[src/rtl/translated_addressing_pkg.sv]
// Shared address-translation helpers and parameter sanity checks for the
// translated register bank (write decode and optional read decode).
package translated_addressing_pkg;

  localparam int unsigned MAX_ADDR_WIDTH = 32;
  localparam int unsigned MAX_ENTRY_ADDR_WIDTH = 32;

  function automatic logic addr_in_range(input int unsigned addr, input int unsigned base,
                                         input int unsigned count);
    // Subtract only after the lower bound holds, so the top of the space cannot wrap
    return (addr >= base) && ((addr - base) < count);
  endfunction

  function automatic int unsigned addr_offset(input int unsigned addr, input int unsigned base);
    return addr - base;
  endfunction

  function automatic bit params_ok(input int unsigned addr_width,
                                   input int unsigned entry_addr_width,
                                   input int unsigned base, input int unsigned count);
    longint unsigned addr_span;
    longint unsigned entry_span;
    if (addr_width == 0 || addr_width > MAX_ADDR_WIDTH) return 1'b0;
    if (entry_addr_width == 0 || entry_addr_width > MAX_ENTRY_ADDR_WIDTH) return 1'b0;
    if (count == 0) return 1'b0;
    addr_span = longint'(1) << addr_width;
    entry_span = longint'(1) << entry_addr_width;
    if (longint'(base) + longint'(count) > addr_span) return 1'b0;
    if (longint'(count) > entry_span) return 1'b0;
    return 1'b1;
  endfunction

endpackage

[src/rtl/translated_address_decoder.sv]
// Combinational global-address to entry-index translation: hit when the address
// falls inside the bank window, index is the offset from the window base.
module translated_address_decoder
  import translated_addressing_pkg::*;
#(
  parameter int unsigned ADDR_WIDTH       = 11,
  parameter int unsigned ENTRY_ADDR_WIDTH = 3,
  parameter int unsigned ENTRY_BASE_ADDR  = 123,
  parameter int unsigned ENTRY_COUNT      = 8
) (
  input  logic [ADDR_WIDTH-1:0]       addr,
  output logic                        hit,
  output logic [ENTRY_ADDR_WIDTH-1:0] index
);

  int unsigned addr_u;

  assign addr_u = 32'(addr);
  assign hit    = addr_in_range(addr_u, ENTRY_BASE_ADDR, ENTRY_COUNT);
  assign index  = ENTRY_ADDR_WIDTH'(addr_offset(addr_u, ENTRY_BASE_ADDR));

endmodule

[src/rtl/translated_addressed_register_bank.sv]
// Register bank mapped into a global address window, with a two-stage write
// pipeline and sticky written flags. TRANSLATED_BANK_READBACK_EN adds a read port.
module translated_addressed_register_bank
  import translated_addressing_pkg::*;
#(
  parameter int unsigned           WORD_WIDTH       = 36,
  parameter int unsigned           ADDR_WIDTH       = 11,
  parameter int unsigned           ENTRY_COUNT      = 8,
  parameter int unsigned           ENTRY_BASE_ADDR  = 123,
  parameter int unsigned           ENTRY_ADDR_WIDTH = 3,
  parameter logic [WORD_WIDTH-1:0] RESET_VALUE      = '0,
  parameter int unsigned           TOTAL_WIDTH      = ENTRY_COUNT * WORD_WIDTH
) (
  input  logic                   clock,
  input  logic                   reset,
  input  logic                   wr_en,
  input  logic [ADDR_WIDTH-1:0]  wr_addr,
  input  logic [WORD_WIDTH-1:0]  wr_data,
  output logic                   wr_hit,
  output logic [TOTAL_WIDTH-1:0] bank,
  output logic [ENTRY_COUNT-1:0] written,
  input  logic                   written_clear
`ifdef TRANSLATED_BANK_READBACK_EN
  ,
  input  logic [ADDR_WIDTH-1:0]  rd_addr,
  output logic [WORD_WIDTH-1:0]  rd_data
`endif
);

  if (!params_ok(ADDR_WIDTH, ENTRY_ADDR_WIDTH, ENTRY_BASE_ADDR, ENTRY_COUNT)) begin : gen_bad_params
    $error("translated_addressed_register_bank: address window or entry index width invalid");
  end

  logic                        wr_dec_hit;
  logic [ENTRY_ADDR_WIDTH-1:0] wr_dec_index;

  logic                        s1_valid_q;
  logic [ENTRY_ADDR_WIDTH-1:0] s1_index_q;
  logic [WORD_WIDTH-1:0]       s1_data_q;

  logic [WORD_WIDTH-1:0]       entry_q [ENTRY_COUNT];
  logic [ENTRY_COUNT-1:0]      written_q;
  logic [ENTRY_COUNT-1:0]      written_d;
  logic [ENTRY_COUNT-1:0]      upd_onehot;
  logic                        wr_hit_q;

  translated_address_decoder #(
    .ADDR_WIDTH      (ADDR_WIDTH),
    .ENTRY_ADDR_WIDTH(ENTRY_ADDR_WIDTH),
    .ENTRY_BASE_ADDR (ENTRY_BASE_ADDR),
    .ENTRY_COUNT     (ENTRY_COUNT)
  ) u_wr_dec (
    .addr (wr_addr),
    .hit  (wr_dec_hit),
    .index(wr_dec_index)
  );

  // Stage 1: capture the translated request
  always_ff @(posedge clock or posedge reset) begin
    if (reset) begin
      s1_valid_q <= 1'b0;
      s1_index_q <= '0;
      s1_data_q  <= '0;
    end else begin
      s1_valid_q <= wr_en & wr_dec_hit;
      s1_index_q <= wr_dec_index;
      s1_data_q  <= wr_data;
    end
  end

  always_comb begin
    upd_onehot = '0;
    if (s1_valid_q) upd_onehot[s1_index_q] = 1'b1;
  end

  // A clear on the update edge must not hide that entry's fresh write
  always_comb begin
    written_d = written_clear ? '0 : written_q;
    written_d = written_d | upd_onehot;
  end

  // Stage 2: commit to the entry
  always_ff @(posedge clock or posedge reset) begin
    if (reset) begin
      for (int i = 0; i < int'(ENTRY_COUNT); i++) entry_q[i] <= RESET_VALUE;
      written_q <= '0;
      wr_hit_q  <= 1'b0;
    end else begin
      if (s1_valid_q) entry_q[s1_index_q] <= s1_data_q;
      written_q <= written_d;
      wr_hit_q  <= s1_valid_q;
    end
  end

  always_comb begin
    bank = '0;
    for (int i = 0; i < int'(ENTRY_COUNT); i++) bank[i*WORD_WIDTH +: WORD_WIDTH] = entry_q[i];
  end

  assign written = written_q;
  assign wr_hit  = wr_hit_q;

`ifdef TRANSLATED_BANK_READBACK_EN
  logic                        rd_dec_hit;
  logic [ENTRY_ADDR_WIDTH-1:0] rd_dec_index;
  logic [WORD_WIDTH-1:0]       rd_data_q;

  translated_address_decoder #(
    .ADDR_WIDTH      (ADDR_WIDTH),
    .ENTRY_ADDR_WIDTH(ENTRY_ADDR_WIDTH),
    .ENTRY_BASE_ADDR (ENTRY_BASE_ADDR),
    .ENTRY_COUNT     (ENTRY_COUNT)
  ) u_rd_dec (
    .addr (rd_addr),
    .hit  (rd_dec_hit),
    .index(rd_dec_index)
  );

  // Samples the pre-update entry, giving read-before-write on a same-edge update
  always_ff @(posedge clock or posedge reset) begin
    if (reset) rd_data_q <= '0;
    else       rd_data_q <= rd_dec_hit ? entry_q[rd_dec_index] : '0;
  end

  assign rd_data = rd_data_q;
`else
  // Write-only bank: no read decode or read data register
`endif

endmodule

[config.mk]
export PLATFORM = asap7
export DESIGN_NAME = translated_addressed_register_bank
export DESIGN_NICKNAME = d
export VERILOG_FILES = /design/src/rtl/translated_addressing_pkg.sv /design/src/rtl/translated_address_decoder.sv /design/src/rtl/translated_addressed_register_bank.sv
export SDC_FILE = /design/constraint.sdc
export NUM_CORES = 1
export LEC_CHECK = 0
export BUFFER_PORTS_ARGS = -buffer_cell BUFx2_ASAP7_75t_R
export CAP_MARGIN = 15
export CELL_PAD_IN_SITES_DETAIL_PLACEMENT = 0
export CELL_PAD_IN_SITES_GLOBAL_PLACEMENT = 1
export CORE_MARGIN = 1
export CORE_UTILIZATION = 45
export CORNER = BC
export DETAILED_ROUTE_END_ITERATION = 6
export PLACE_DENSITY = 0.91
export SYNTH_ARGS = -nofsm -noshare
export SYNTH_HDL_FRONTEND = slang
export SYNTH_SLANG_ARGS = --single-unit
[constraint.sdc]
# times in ps, capacitances in fF
create_clock -name clock -period 900 [get_ports clock]
set_input_delay 180 -clock clock [delete_from_list [all_inputs] [get_ports clock]]
set_output_delay 180 -clock clock [all_outputs]
set_load 1 [all_outputs]
==> results of run 1 <==
kinds of logic after synthesis:
group,Yosys count,synth area share [%]
other,1,0.0198
buffers and inverters,465,12.3
AO/OA/AOI/OAI,298,15.7
AND/OR/NAND/NOR,306,14.1
flip-flops,337,57.7
XOR/XNOR,2,0.145
per-layer routing:
metal	wire length [um]	part of all wire, %	track usage, %	up-vias
M6	0	0	0	0
M3	2820	49	23.5	1468
M1	-	-	-	5411
M2	2000	34	27.9	8976
M5	215	3.7	2.62	0
M4	764	13	3.25	225
M7	0	0	0	-
worst reg2reg max path, stage by stage, from the launching register on:
cell and delay, ps:
DFFASRHQNx1 40, BUFx3 56, INVx2 143, OR4x1 128
BUFx3 51, AOI21x1 34
flip-flops by register name, summed over array words and instances (netlist names):
| register | flops |
|---|---|
| bank | 288 |
| s1_data_q | 36 |
| s1_index_q | 3 |
| s1_valid_q | 1 |
| wr_hit | 1 |
| written | 8 |
power groups by stage:
stage	registers (mW)	logic, mW	clock network, mW
final	0.362	0.0846	0.412
after CTS	0.362	0.0834	0.414
after detailed placement	0.371	0.0833	0
after floorplan	0.362	0.0737	0
after global routing	0.362	0.0895	0.429
after global placement	0.370	0.0824	0
cell type report:
class	count	area, um2	area share (%)
sequential	337	128	48.9
clock inverter	4	0.365	0.139
tap	162	4.72	1.81
timing repair buffer	363	27.2	10.4
tie	337	14.7	5.64
multi-input combinational	606	66.4	25.4
inverter	305	13.4	5.13
clock buffer	27	6.87	2.63
how the worst min path moves through the flow:
stage | startpoint | to | depth (start not counted)
6_report | written[5] | written[5] | 1
2_1_floorplan | written[5] | written[5] | 1
4_1_cts | written[5] | written[5] | 1
3_5_place_dp | written[5] | written[5] | 1
3_3_place_gp | written[4] | written[4] | 1
5_1_grt | written[5] | written[5] | 1
through the flow:
step | util (%) | setup slack, ps | hold WS, ps | std cells | total power, mW
finish | 54.0 | 431 | 38.6 | 2141 | 0.859
global route | 54.0 | 428 | 39.2 | 2141 | 0.881
CTS | 53.9 | 477 | 38.6 | 2140 | 0.860
detailed placement | 52.4 | 478 | 38.5 | 2109 | 0.454
global placement | 52.4 | 487 | 38.3 | 2109 | 0.453
floorplan | - | 75.0 | 36.9 | 1745 | 0.435
cells in the final DEF (no fill, tap or decap), types with 2 or more instances in the layout:
master and n:
INVx3 2, INVx5 2, TIEHIx1 337, OR4x1 7
AND5x1 72, AND2x2 39, BUFx12 2, BUFx3 11
BUFx16f 17, AND4x1 145, DFFASRHQNx1 337, OR4x2 2
OAI21x1 8, AND3x1 36, BUFx6f 4, INVx1 301
BUFx2 350, INVx2 3, BUFx8 6, AOI21x1 289
==> run_results.csv, run 1 <==
group,metric,value,unit
clock_tree,path_clk_slew,15,ps
critical_path,cp_cell_sequence,"BUFx3 > INVx2 > OR4x1 > BUFx3 > AOI21x1",
die,fp-row-count,81,
critical_path,startpoint_type,"flip-flop",
sta,max_slew_margin,15.0,%
critical_path,crit_path_top_delay_cell,"INVx2",
place,dp_hpwl,3840,um
outcome,status,"finished clean",
routing,via_per_inst,7.51,
clock_tree,cts.sinks,337,
pwr,irDropWorstVdd,0.00189,V
sta,max_freq,2.13,GHz
synthesis,ys_seq_elements,337,
global_routing,grt_pass1_wl,8630,um
critical_path,r2r_slack,431,ps
pwr,p_int,0.579,mW
die,core,484,um2
clock_tree,htree_levels,1,
critical_path,r2r_end,"bank[36]",
final_layout,antenna_cells,0,
run,drv_cap,0,
die,initial_core_util,45.7,%
routing,drtAntennaViolNets,0,
synthesis,avgSynthCellArea,0.157,um2
die,ios,348,
clock_tree,post_cts_resized,0,
pwr,clockPowerShare,48.0,%
routing,drcViolationCount,0,
sta,fin_crit_sh,52.1,%
clock_tree,cts_tree,"built",
sta,worst_slew_pin_slew,272,ps
sta,finalSetupTns,0,ps
critical_path,r2r_start,"s1_index_q[1]",
critical_path,cp.buffers_inverters,3,
global_routing,gr-total-overflow,0,
critical_path,path_depth,5,
critical_path,slowest_delay,112,ps
critical_path,cp-startpoint,"s1_index_q[1]",
synthesis,synth_common_cells,"DFFASRHQNx1 (337), INVx1 (302), AOI21x1 (289), AND4x1 (145), BUFx2 (124)",
critical_path,critPathCapture,"bank[36]",
clock_tree,postCtsHoldBufs,0,
place,finalWeightedCongestion,0.570,
synthesis,synth_top_cells_by_area,"DFFASRHQNx1 (58%), AOI21x1 (15%), AND4x1 (6.7%)",
synthesis,synth_most_common_cell,"DFFASRHQNx1",
synthesis,synthCells,1409,
die,die_x,24.2,um
pwr,p_comb_share,9.9,%
synthesis,ys_seq_area_share,57.7,%
synthesis,ys.warnings.count,1,
critical_path,path_common_cell,"BUFx3",
pwr,p_sw,0.279,mW
sta,finalSetupViolCount,0,
pwr,p_seq_share,42.2,%
clock_tree,cts_buffer_depth,3,
clock_tree,clk_latency,70,ps
critical_path,end_kind,"flip-flop",
routing,drt-initial-drc-count,588,
pwr,p_per_area,3290,nW/um2
final_layout,fillers,2423,
critical_path,worst_path_dominant_cell_family,"buffers and inverters",
final_layout,syn_to_final_growth,18.1,%
synthesis,synthArstFlopShare,100,%
synthesis,ys_types,23,
critical_path,critPathMaxFanout,79,
sta,rsz0062_at_grt,"no",
critical_path,path_class,"reg -> reg",
synthesis,synth.cell_area,221,um2
global_routing,first_global_vias,14400,
hold_path,hold_class,"reg -> reg",
critical_path,worstPathArrival,520,ps
pwr,swShare,32.5,%
routing,avgRoutedWirePerCell,2.71,um
place,io_buffers,347,
pwr,leakage,111,nW
final_layout,drive_above_1_share,22.4,%
global_routing,grt_max_degree,150,
final_layout,postLayoutCellArea,261,um2
die,dieHeight,24.2,um
critical_path,required,951,ps
routing,vias,16100,
clock_tree,cts_made_buffers,18,
synthesis,synth.largest_area_cell,"DFFASRHQNx1",
routing,dr.pass1.iters,4,
clock_tree,postCtsSetupBuffers,0,
synthesis,ys.flop_type,"DFFASRHQNx1",
sta,hold_viol_final,0,
synthesis,synth_top_area_share,57.7,%
place,place_area,254,um2
sta,slew_violations,0,
sta,min_period,469,ps
clock_tree,cts-root-buf,"BUFx8",
sta,skew,7.56,ps
routing,drt_wl_total,5800,um
final_layout,nNetsFinal,2019,
die,die_area,584,um2
critical_path,ff2ff_path_depth,5,
global_routing,grt_usage,11.6,%
Power figures use the tool's default switching activity.
==> run 2, diff against run 1 <==
--- a/config.mk
+++ b/config.mk
@@ -5,6 +5,7 @@
 export SDC_FILE = /design/constraint.sdc
 export NUM_CORES = 1
 export LEC_CHECK = 0
+export ABC_AREA = 1
 export BUFFER_PORTS_ARGS = -buffer_cell BUFx2_ASAP7_75t_R
 export CAP_MARGIN = 15
 export CELL_PAD_IN_SITES_DETAIL_PLACEMENT = 0
@@ -13,7 +14,7 @@
 export CORE_UTILIZATION = 45
 export CORNER = BC
 export DETAILED_ROUTE_END_ITERATION = 6
-export PLACE_DENSITY = 0.91
+export PLACE_DENSITY = 0.9
 export SYNTH_ARGS = -nofsm -noshare
 export SYNTH_HDL_FRONTEND = slang
 export SYNTH_SLANG_ARGS = --single-unit
==> constraint.sdc (replaced) <==
# times in ps, capacitances in fF
create_clock -name clock -period 450 [get_ports clock]
set_input_delay 90 -clock clock [delete_from_list [all_inputs] [get_ports clock]]
set_output_delay 90 -clock clock [all_outputs]
set_load 1 [all_outputs]
==> run 2 against run 1 <==
Effect of this change: total power rose by 120%; utilization rose by 0.87 points; clock skew rose by 0.44 ps; largest power group is now registers; critical path depth is 1 higher; sequential share of layout area is 0.54 points lower; flip-flop and latch count did not move; largest cell class unchanged; critical endpoint is now bank[158]; clock-buffer cell count is 6 lower; combinational power rose to 3.5 times the previous value; synthesized cell count decreased by 4.4%; register-to-register slack worse by 230 ps; hold slack got worse by 21 ps.
==> run_results.csv, run 2 <==
group,metric,value,unit
outcome,status,"finished clean",
final_layout,layout_common_cells,"BUFx2 (347), DFFASRHQNx1 (337), TIEHIx1 (337)",
synthesis,synth_top_area_share,58.1,%
place,dpl_worst_slack,201,ps
critical_path,ff2ff_path_depth,6,
pwr,leakage,127,nW
sta,max_slew_margin,26.2,%
die,die_area,581,um2
synthesis,synth_most_common_cell,"DFFASRHQNx1",
global_routing,gr-usage-m4,3.52,%
pwr,clockPowerShare,41.4,%
synthesis,ys.flop_type,"DFFASRHQNx1",
clock_tree,cts.sinks,337,
global_routing,grt_pass1_wl,7170,um
global_routing,grt.busiest_layer,"M2",
run,drv_cap,0,
clock_tree,cts-root-buf,"BUFx8",
pwr,irDropWorstVdd,0.00620,V
final_layout,largest_reg_flops,288,
sta,max_freq,3.98,GHz
die,initial_core_util,45.6,%
synthesis,synth.cell_area,220,um2
place,finalWeightedCongestion,0.577,
sta,slew_violations,0,
sta,whs,17.3,ps
critical_path,r2r_slack,199,ps
synthesis,avgSynthCellArea,0.163,um2
global_routing,grt_usage,9.65,%
sta,worst_slew_pin_slew,236,ps
clock_tree,cts_made_buffers,18,
clock_tree,path_clk_slew,16,ps
critical_path,end_kind,"flip-flop",
global_routing,grtUsagem2,21.7,%
die,dieHeight,24.1,um
final_layout,antenna_cells,0,
pwr,p_seq_share,43.0,%
synthesis,synth_common_cells,"DFFASRHQNx1 (337), INVx1 (303), OAI21x1 (188), NAND2x2 (140), NOR2x1 (113)",
clock_tree,postCtsHoldBufs,0,
routing,drt-initial-drc-count,350,
routing,avgRoutedWirePerCell,2.16,um
hold_path,min_from,"wr_data[6]",
final_layout,regArea,128,um2
critical_path,cp.buffers_inverters,2,
critical_path,startpoint_type,"flip-flop",
pwr,swShare,32.6,%
final_layout,multi_input_area,67.7,um2
routing,drtAntennaViolNets,0,
global_routing,gr-total-overflow,0,
sta,finalSetupTns,0,ps
sta,finalSetupViolCount,0,
clock_tree,post_cts_resized,0,
critical_path,critPathMaxFanout,28,
clock_tree,htree_levels,1,
synthesis,synth.largest_area_cell,"DFFASRHQNx1",
pwr,p_per_area,7290,nW/um2
final_layout,nNetsFinal,2038,
critical_path,r2r_start,"s1_index_q[1]",
place,dp_hpwl,3480,um
critical_path,cp-startpoint,"s1_index_q[1]",
routing,drt_wl_total,4670,um
synthesis,ys_types,23,
sta,fin_crit_sh,55.8,%
synthesis,ys_seq_elements,337,
hold_path,whs_endpoint,"s1_data_q[6]",
routing,vias,13500,
critical_path,worstPathArrival,301,ps
final_layout,drive_above_1_share,27.9,%
critical_path,worst_path_dominant_cell_family,"simple AND/OR/NAND/NOR gates",
routing,drcViolationCount,0,
hold_path,hold_class,"in -> reg",
final_layout,final_common_cell,"BUFx2",
global_routing,grt_util_m3,19.9,%
sta,timing.final.ws_setup,199,ps
critical_path,r2r_end,"bank[158]",
final_layout,syn_to_final_growth,20.2,%
sta,hold_viol_final,0,
die,die_x,24.1,um
critical_path,path_common_cell,"NAND2x2",
place,place_area,257,um2
critical_path,cp_cell_sequence,"INVx1 > NOR2x1 > NAND2x2 > BUFx3 > NAND2x2 > OAI21x1",
critical_path,crit_path_top_delay_cell,"NAND2x2",
synthesis,synth_top_cells_by_area,"DFFASRHQNx1 (58%), OAI21x1 (10%), NAND2x2 (9.3%)",
die,core,482,um2
sta,skew,8.00,ps
pwr,p_comb_share,15.6,%
sta,min_period,251,ps
routing,dr.pass1.iters,4,
critical_path,slowest_delay,66,ps
final_layout,postLayoutCellArea,264,um2
synthesis,ys_seq_area_share,58.1,%
synthesis,synthArstFlopShare,100,%
final_layout,fillers,2382,
routing,via_per_inst,6.27,
place,io_buffers,347,
sta,rsz0062_at_grt,"no",
clock_tree,postCtsSetupBuffers,0,
clock_tree,clk_latency,70,ps
pwr,p_sw,0.629,mW
clock_tree,cts_tree,"built",
pwr,p_int,1.30,mW
global_routing,grt_max_degree,91,
synthesis,synthCells,1347,
hold_path,hold_depth,1,
die,fp-row-count,81,
global_routing,first_global_vias,12800,
clock_tree,cts_buffer_depth,3,
critical_path,path_class,"reg -> reg",
die,ios,348,
synthesis,ys.warnings.count,1,
critical_path,required,500,ps
run 2: worst register-to-register path, stage delays in order, from the launching register on:
cell and delay, ps:
DFFASRHQNx1 48, INVx1 14, NOR2x1 19, NAND2x2 67
BUFx3 65, NAND2x2 15, OAI21x1 7
run 2: stage by stage:
step,utilization (%),std cells,power (mW)
global route,54.9,2160,1.99
detailed placement,53.3,2129,1.15
floorplan,-,1683,1.05
finish,54.9,2160,1.93
global placement,53.3,2129,1.15
CTS,54.9,2160,1.94
run 2: metal layers:
metal	vias up	wire (um)
M4	216	575
M7	-	0
M6	0	0
M1	4898	-
M5	2	201
M3	900	2290
M2	7532	1600
run 2: worst max-delay path by stage:
stage / endpoint / slack [ps] / depth (start not counted)
finish: bank[158] / 199 / 6
CTS: bank[218] / 195 / 6
global placement: bank[157] / 210 / 6
detailed placement: bank[221] / 201 / 6
global route: bank[158] / 194 / 6
floorplan: bank[0] / 41 / 1
run 2: kinds of logic after synthesis:
family,synth area share [%]
DFF,58.1
AOI/OAI and AO/OA,14.4
buffers and inverters,11.1
xor gates and xnor gates,0.0729
other,0.0199
and+or+nand+nor,16.3
run 2: area by class of cell:
cell class                      count  share of cell area (%)
Tie cell                          337                    5.58
Inverter                          304                    5.08
Timing Repair Buffer              377                    10.8
Clock inverter                     10                   0.496
Sequential cell                   337                    48.3
Clock buffer                       21                    2.29
Multi-Input combinational cell    612                    25.6
Tap cell                          162                    1.79
run 2: power groups by stage:
stage	Combinational [mW]	Sequential (mW)	Clock, mW
2_1_floorplan	0.228	0.822	0
6_report	0.300	0.829	0.799
5_1_grt	0.318	0.831	0.838
4_1_cts	0.302	0.830	0.808
3_3_place_gp	0.298	0.847	0
3_5_place_dp	0.301	0.848	0
==> run 3, diff against run 2 <==
--- a/config.mk
+++ b/config.mk
@@ -5,7 +5,7 @@
 export SDC_FILE = /design/constraint.sdc
 export NUM_CORES = 1
 export LEC_CHECK = 0
-export ABC_AREA = 1
+export ABC_AREA = 0
 export BUFFER_PORTS_ARGS = -buffer_cell BUFx2_ASAP7_75t_R
 export CAP_MARGIN = 15
 export CELL_PAD_IN_SITES_DETAIL_PLACEMENT = 0
@@ -14,7 +14,7 @@
 export CORE_UTILIZATION = 45
 export CORNER = BC
 export DETAILED_ROUTE_END_ITERATION = 6
-export PLACE_DENSITY = 0.9
+export PLACE_DENSITY = 0.91
 export SYNTH_ARGS = -nofsm -noshare
 export SYNTH_HDL_FRONTEND = slang
 export SYNTH_SLANG_ARGS = --single-unit
==> constraint.sdc (replaced) <==
# times in ps, capacitances in fF
create_clock -name clock -period 250 [get_ports clock]
set_input_delay 50 -clock clock [delete_from_list [all_inputs] [get_ports clock]]
set_output_delay 50 -clock clock [all_outputs]
set_load 1 [all_outputs]
==> run 3 against run 2 <==
Effect of this change: critical path depth is 2 lower; non-clock buffer count rose by 100; first-iteration DRC count rose by 42%; hold slack worse by 15 ps; global-route usage is 2.2 points higher; final cell count grew 4.3%; total power is 60% higher; clock skew down 0.24 ps; final area grew 2.4%; flip-flop and latch count unchanged; clock power rose by 80%; via count increased by 22%; critical path type unchanged.
==> run_results.csv, run 3 (same netlist as run 1, synthesis figures left out) <==
group,metric,value,unit
outcome,status,"finished clean",
sta,finalSetupViolCount,0,
global_routing,grt_pass1_wl,8800,um
final_layout,fin_util,55.9,%
die,dieHeight,24.2,um
die,ios,348,
final_layout,regArea,128,um2
final_layout,syn_to_final_growth,22.4,%
final_layout,multi_input_area,66.4,um2
clock_tree,cts_tree,"built",
sta,timing.final.ws_setup,23.3,ps
sta,max_freq,4.41,GHz
sta,max_slew_margin,38.3,%
sta,rsz0062_at_grt,"no",
global_routing,grt_usage,11.8,%
global_routing,first_global_vias,14900,
final_layout,nNetsFinal,2133,
critical_path,startpoint_type,"flip-flop",
clock_tree,htree_levels,1,
critical_path,r2r_slack,23,ps
critical_path,r2r_end,"bank[89]",
final_layout,drive_above_1_share,26.5,%
global_routing,gr-total-overflow,0,
pwr,leakage,120,nW
run,drv_cap,0,
hold_path,whs_endpoint,"s1_data_q[17]",
sta,finalSetupTns,0,ps
routing,dr.pass1.iters,3,
clock_tree,cts_buffer_depth,3,
pwr,p_per_area,11400,nW/um2
critical_path,ff2ff_path_depth,4,
place,dp_hpwl,4040,um
clock_tree,cts.sinks,337,
clock_tree,clk_latency,69,ps
sta,slew_violations,0,
sta,worst_slew_pin_slew,197,ps
sta,skew,7.76,ps
final_layout,largest_reg_flops,288,
critical_path,r2r_start,"s1_valid_q",
critical_path,critPathMaxFanout,45,
routing,drcViolationCount,0,
die,fp-row-count,81,
place,dpl_worst_slack,47.0,ps
final_layout,fillers,2395,
final_layout,antenna_cells,0,
hold_path,hold_depth,3,
die,die_x,24.2,um
hold_path,min_from,"wr_data[17]",
routing,vias,16600,
routing,avgRoutedWirePerCell,2.61,um
routing,via_per_inst,7.36,
sta,min_period,227,ps
routing,drt-initial-drc-count,497,
clock_tree,path_clk_slew,15,ps
pwr,power,3.08,mW
hold_path,hold_class,"in -> reg",
pwr,irDropWorstVdd,0.00531,V
sta,fin_crit_sh,90.7,%
die,core,484,um2
clock_tree,cts_made_buffers,18,
place,finalWeightedCongestion,0.573,
clock_tree,cts-root-buf,"BUFx8",
final_layout,final_common_cell,"BUFx2",
routing,drtAntennaViolNets,0,
die,initial_core_util,45.7,%
critical_path,required,308,ps
final_layout,layout_common_cells,"BUFx2 (438), DFFASRHQNx1 (337), TIEHIx1 (337)",
critical_path,path_class,"reg -> reg",
sta,hold_viol_final,0,
global_routing,grt_max_degree,145,
critical_path,worstPathArrival,284,ps
routing,drt_wl_total,5880,um
place,io_buffers,347,
clock_tree,post_cts_resized,0,
critical_path,end_kind,"flip-flop",
die,die_area,584,um2
run 3: final cells by class:
cell class	count	area share [%]
inverter	305	4.97
sequential	337	47.2
timing repair buffer	477	13.6
multi-input combinational	606	24.5
tap	162	1.74
clock buffer	29	2.55
tie	337	5.44
run 3: critical path: stages (launching register included):
cell and delay, ps:
DFFASRHQNx1 67, INVx2 38, BUFx6f 24, AND5x1 43, AOI21x1 8
run 3: repair_timing:
item,4_1_cts,5_1_grt
setup buffers,0,0
hold buffers,80,6
endpoints found under the hold margin,69,6
run 3: power by group:
part | switching [mW] | leakage, nW | internal, mW
combinational | 0.235 | 78.7 | 0.106
sequential | 0.0702 | 34.4 | 1.24
clock | 0.682 | 6.65 | 0.754
total | 0.987 | 120 | 2.10
run 3: through the flow:
stage	hold slack [ps]	std cells	cell area (um2)
6_report	2.51	2253	271
5_1_grt	0.832	2253	271
4_1_cts	0.0173	2247	270
3_5_place_dp	38.5	2138	258
3_3_place_gp	38.2	2138	258
2_1_floorplan	36.9	1745	236
run 3: how the worst max path moves through the flow:
stage / startpoint / to / slack [ps] / cells past startpoint
2_1_floorplan: reset / bank[0] / 45 / 1
3_3_place_gp: s1_index_q[0] / bank[13] / 50 / 4
3_5_place_dp: s1_index_q[0] / bank[14] / 47 / 4
4_1_cts: s1_index_q[0] / bank[14] / 39 / 4
5_1_grt: s1_index_q[1] / bank[53] / 28 / 3
6_report: s1_valid_q / bank[89] / 23 / 4
run 3: per-layer routing:
| metal | routed length [um] | global-route usage, % | part of all wire [%] | up-vias |
|---|---|---|---|---|
| M1 | - | - | - | 5637 |
| M4 | 731 | 3.25 | 12 | 208 |
| M7 | 0 | 0 | 0 | - |
| M5 | 181 | 2.17 | 3.1 | 0 |
| M3 | 2940 | 24.7 | 50 | 1454 |
| M6 | 0 | 0 | 0 | 0 |
| M2 | 2030 | 28.0 | 35 | 9275 |
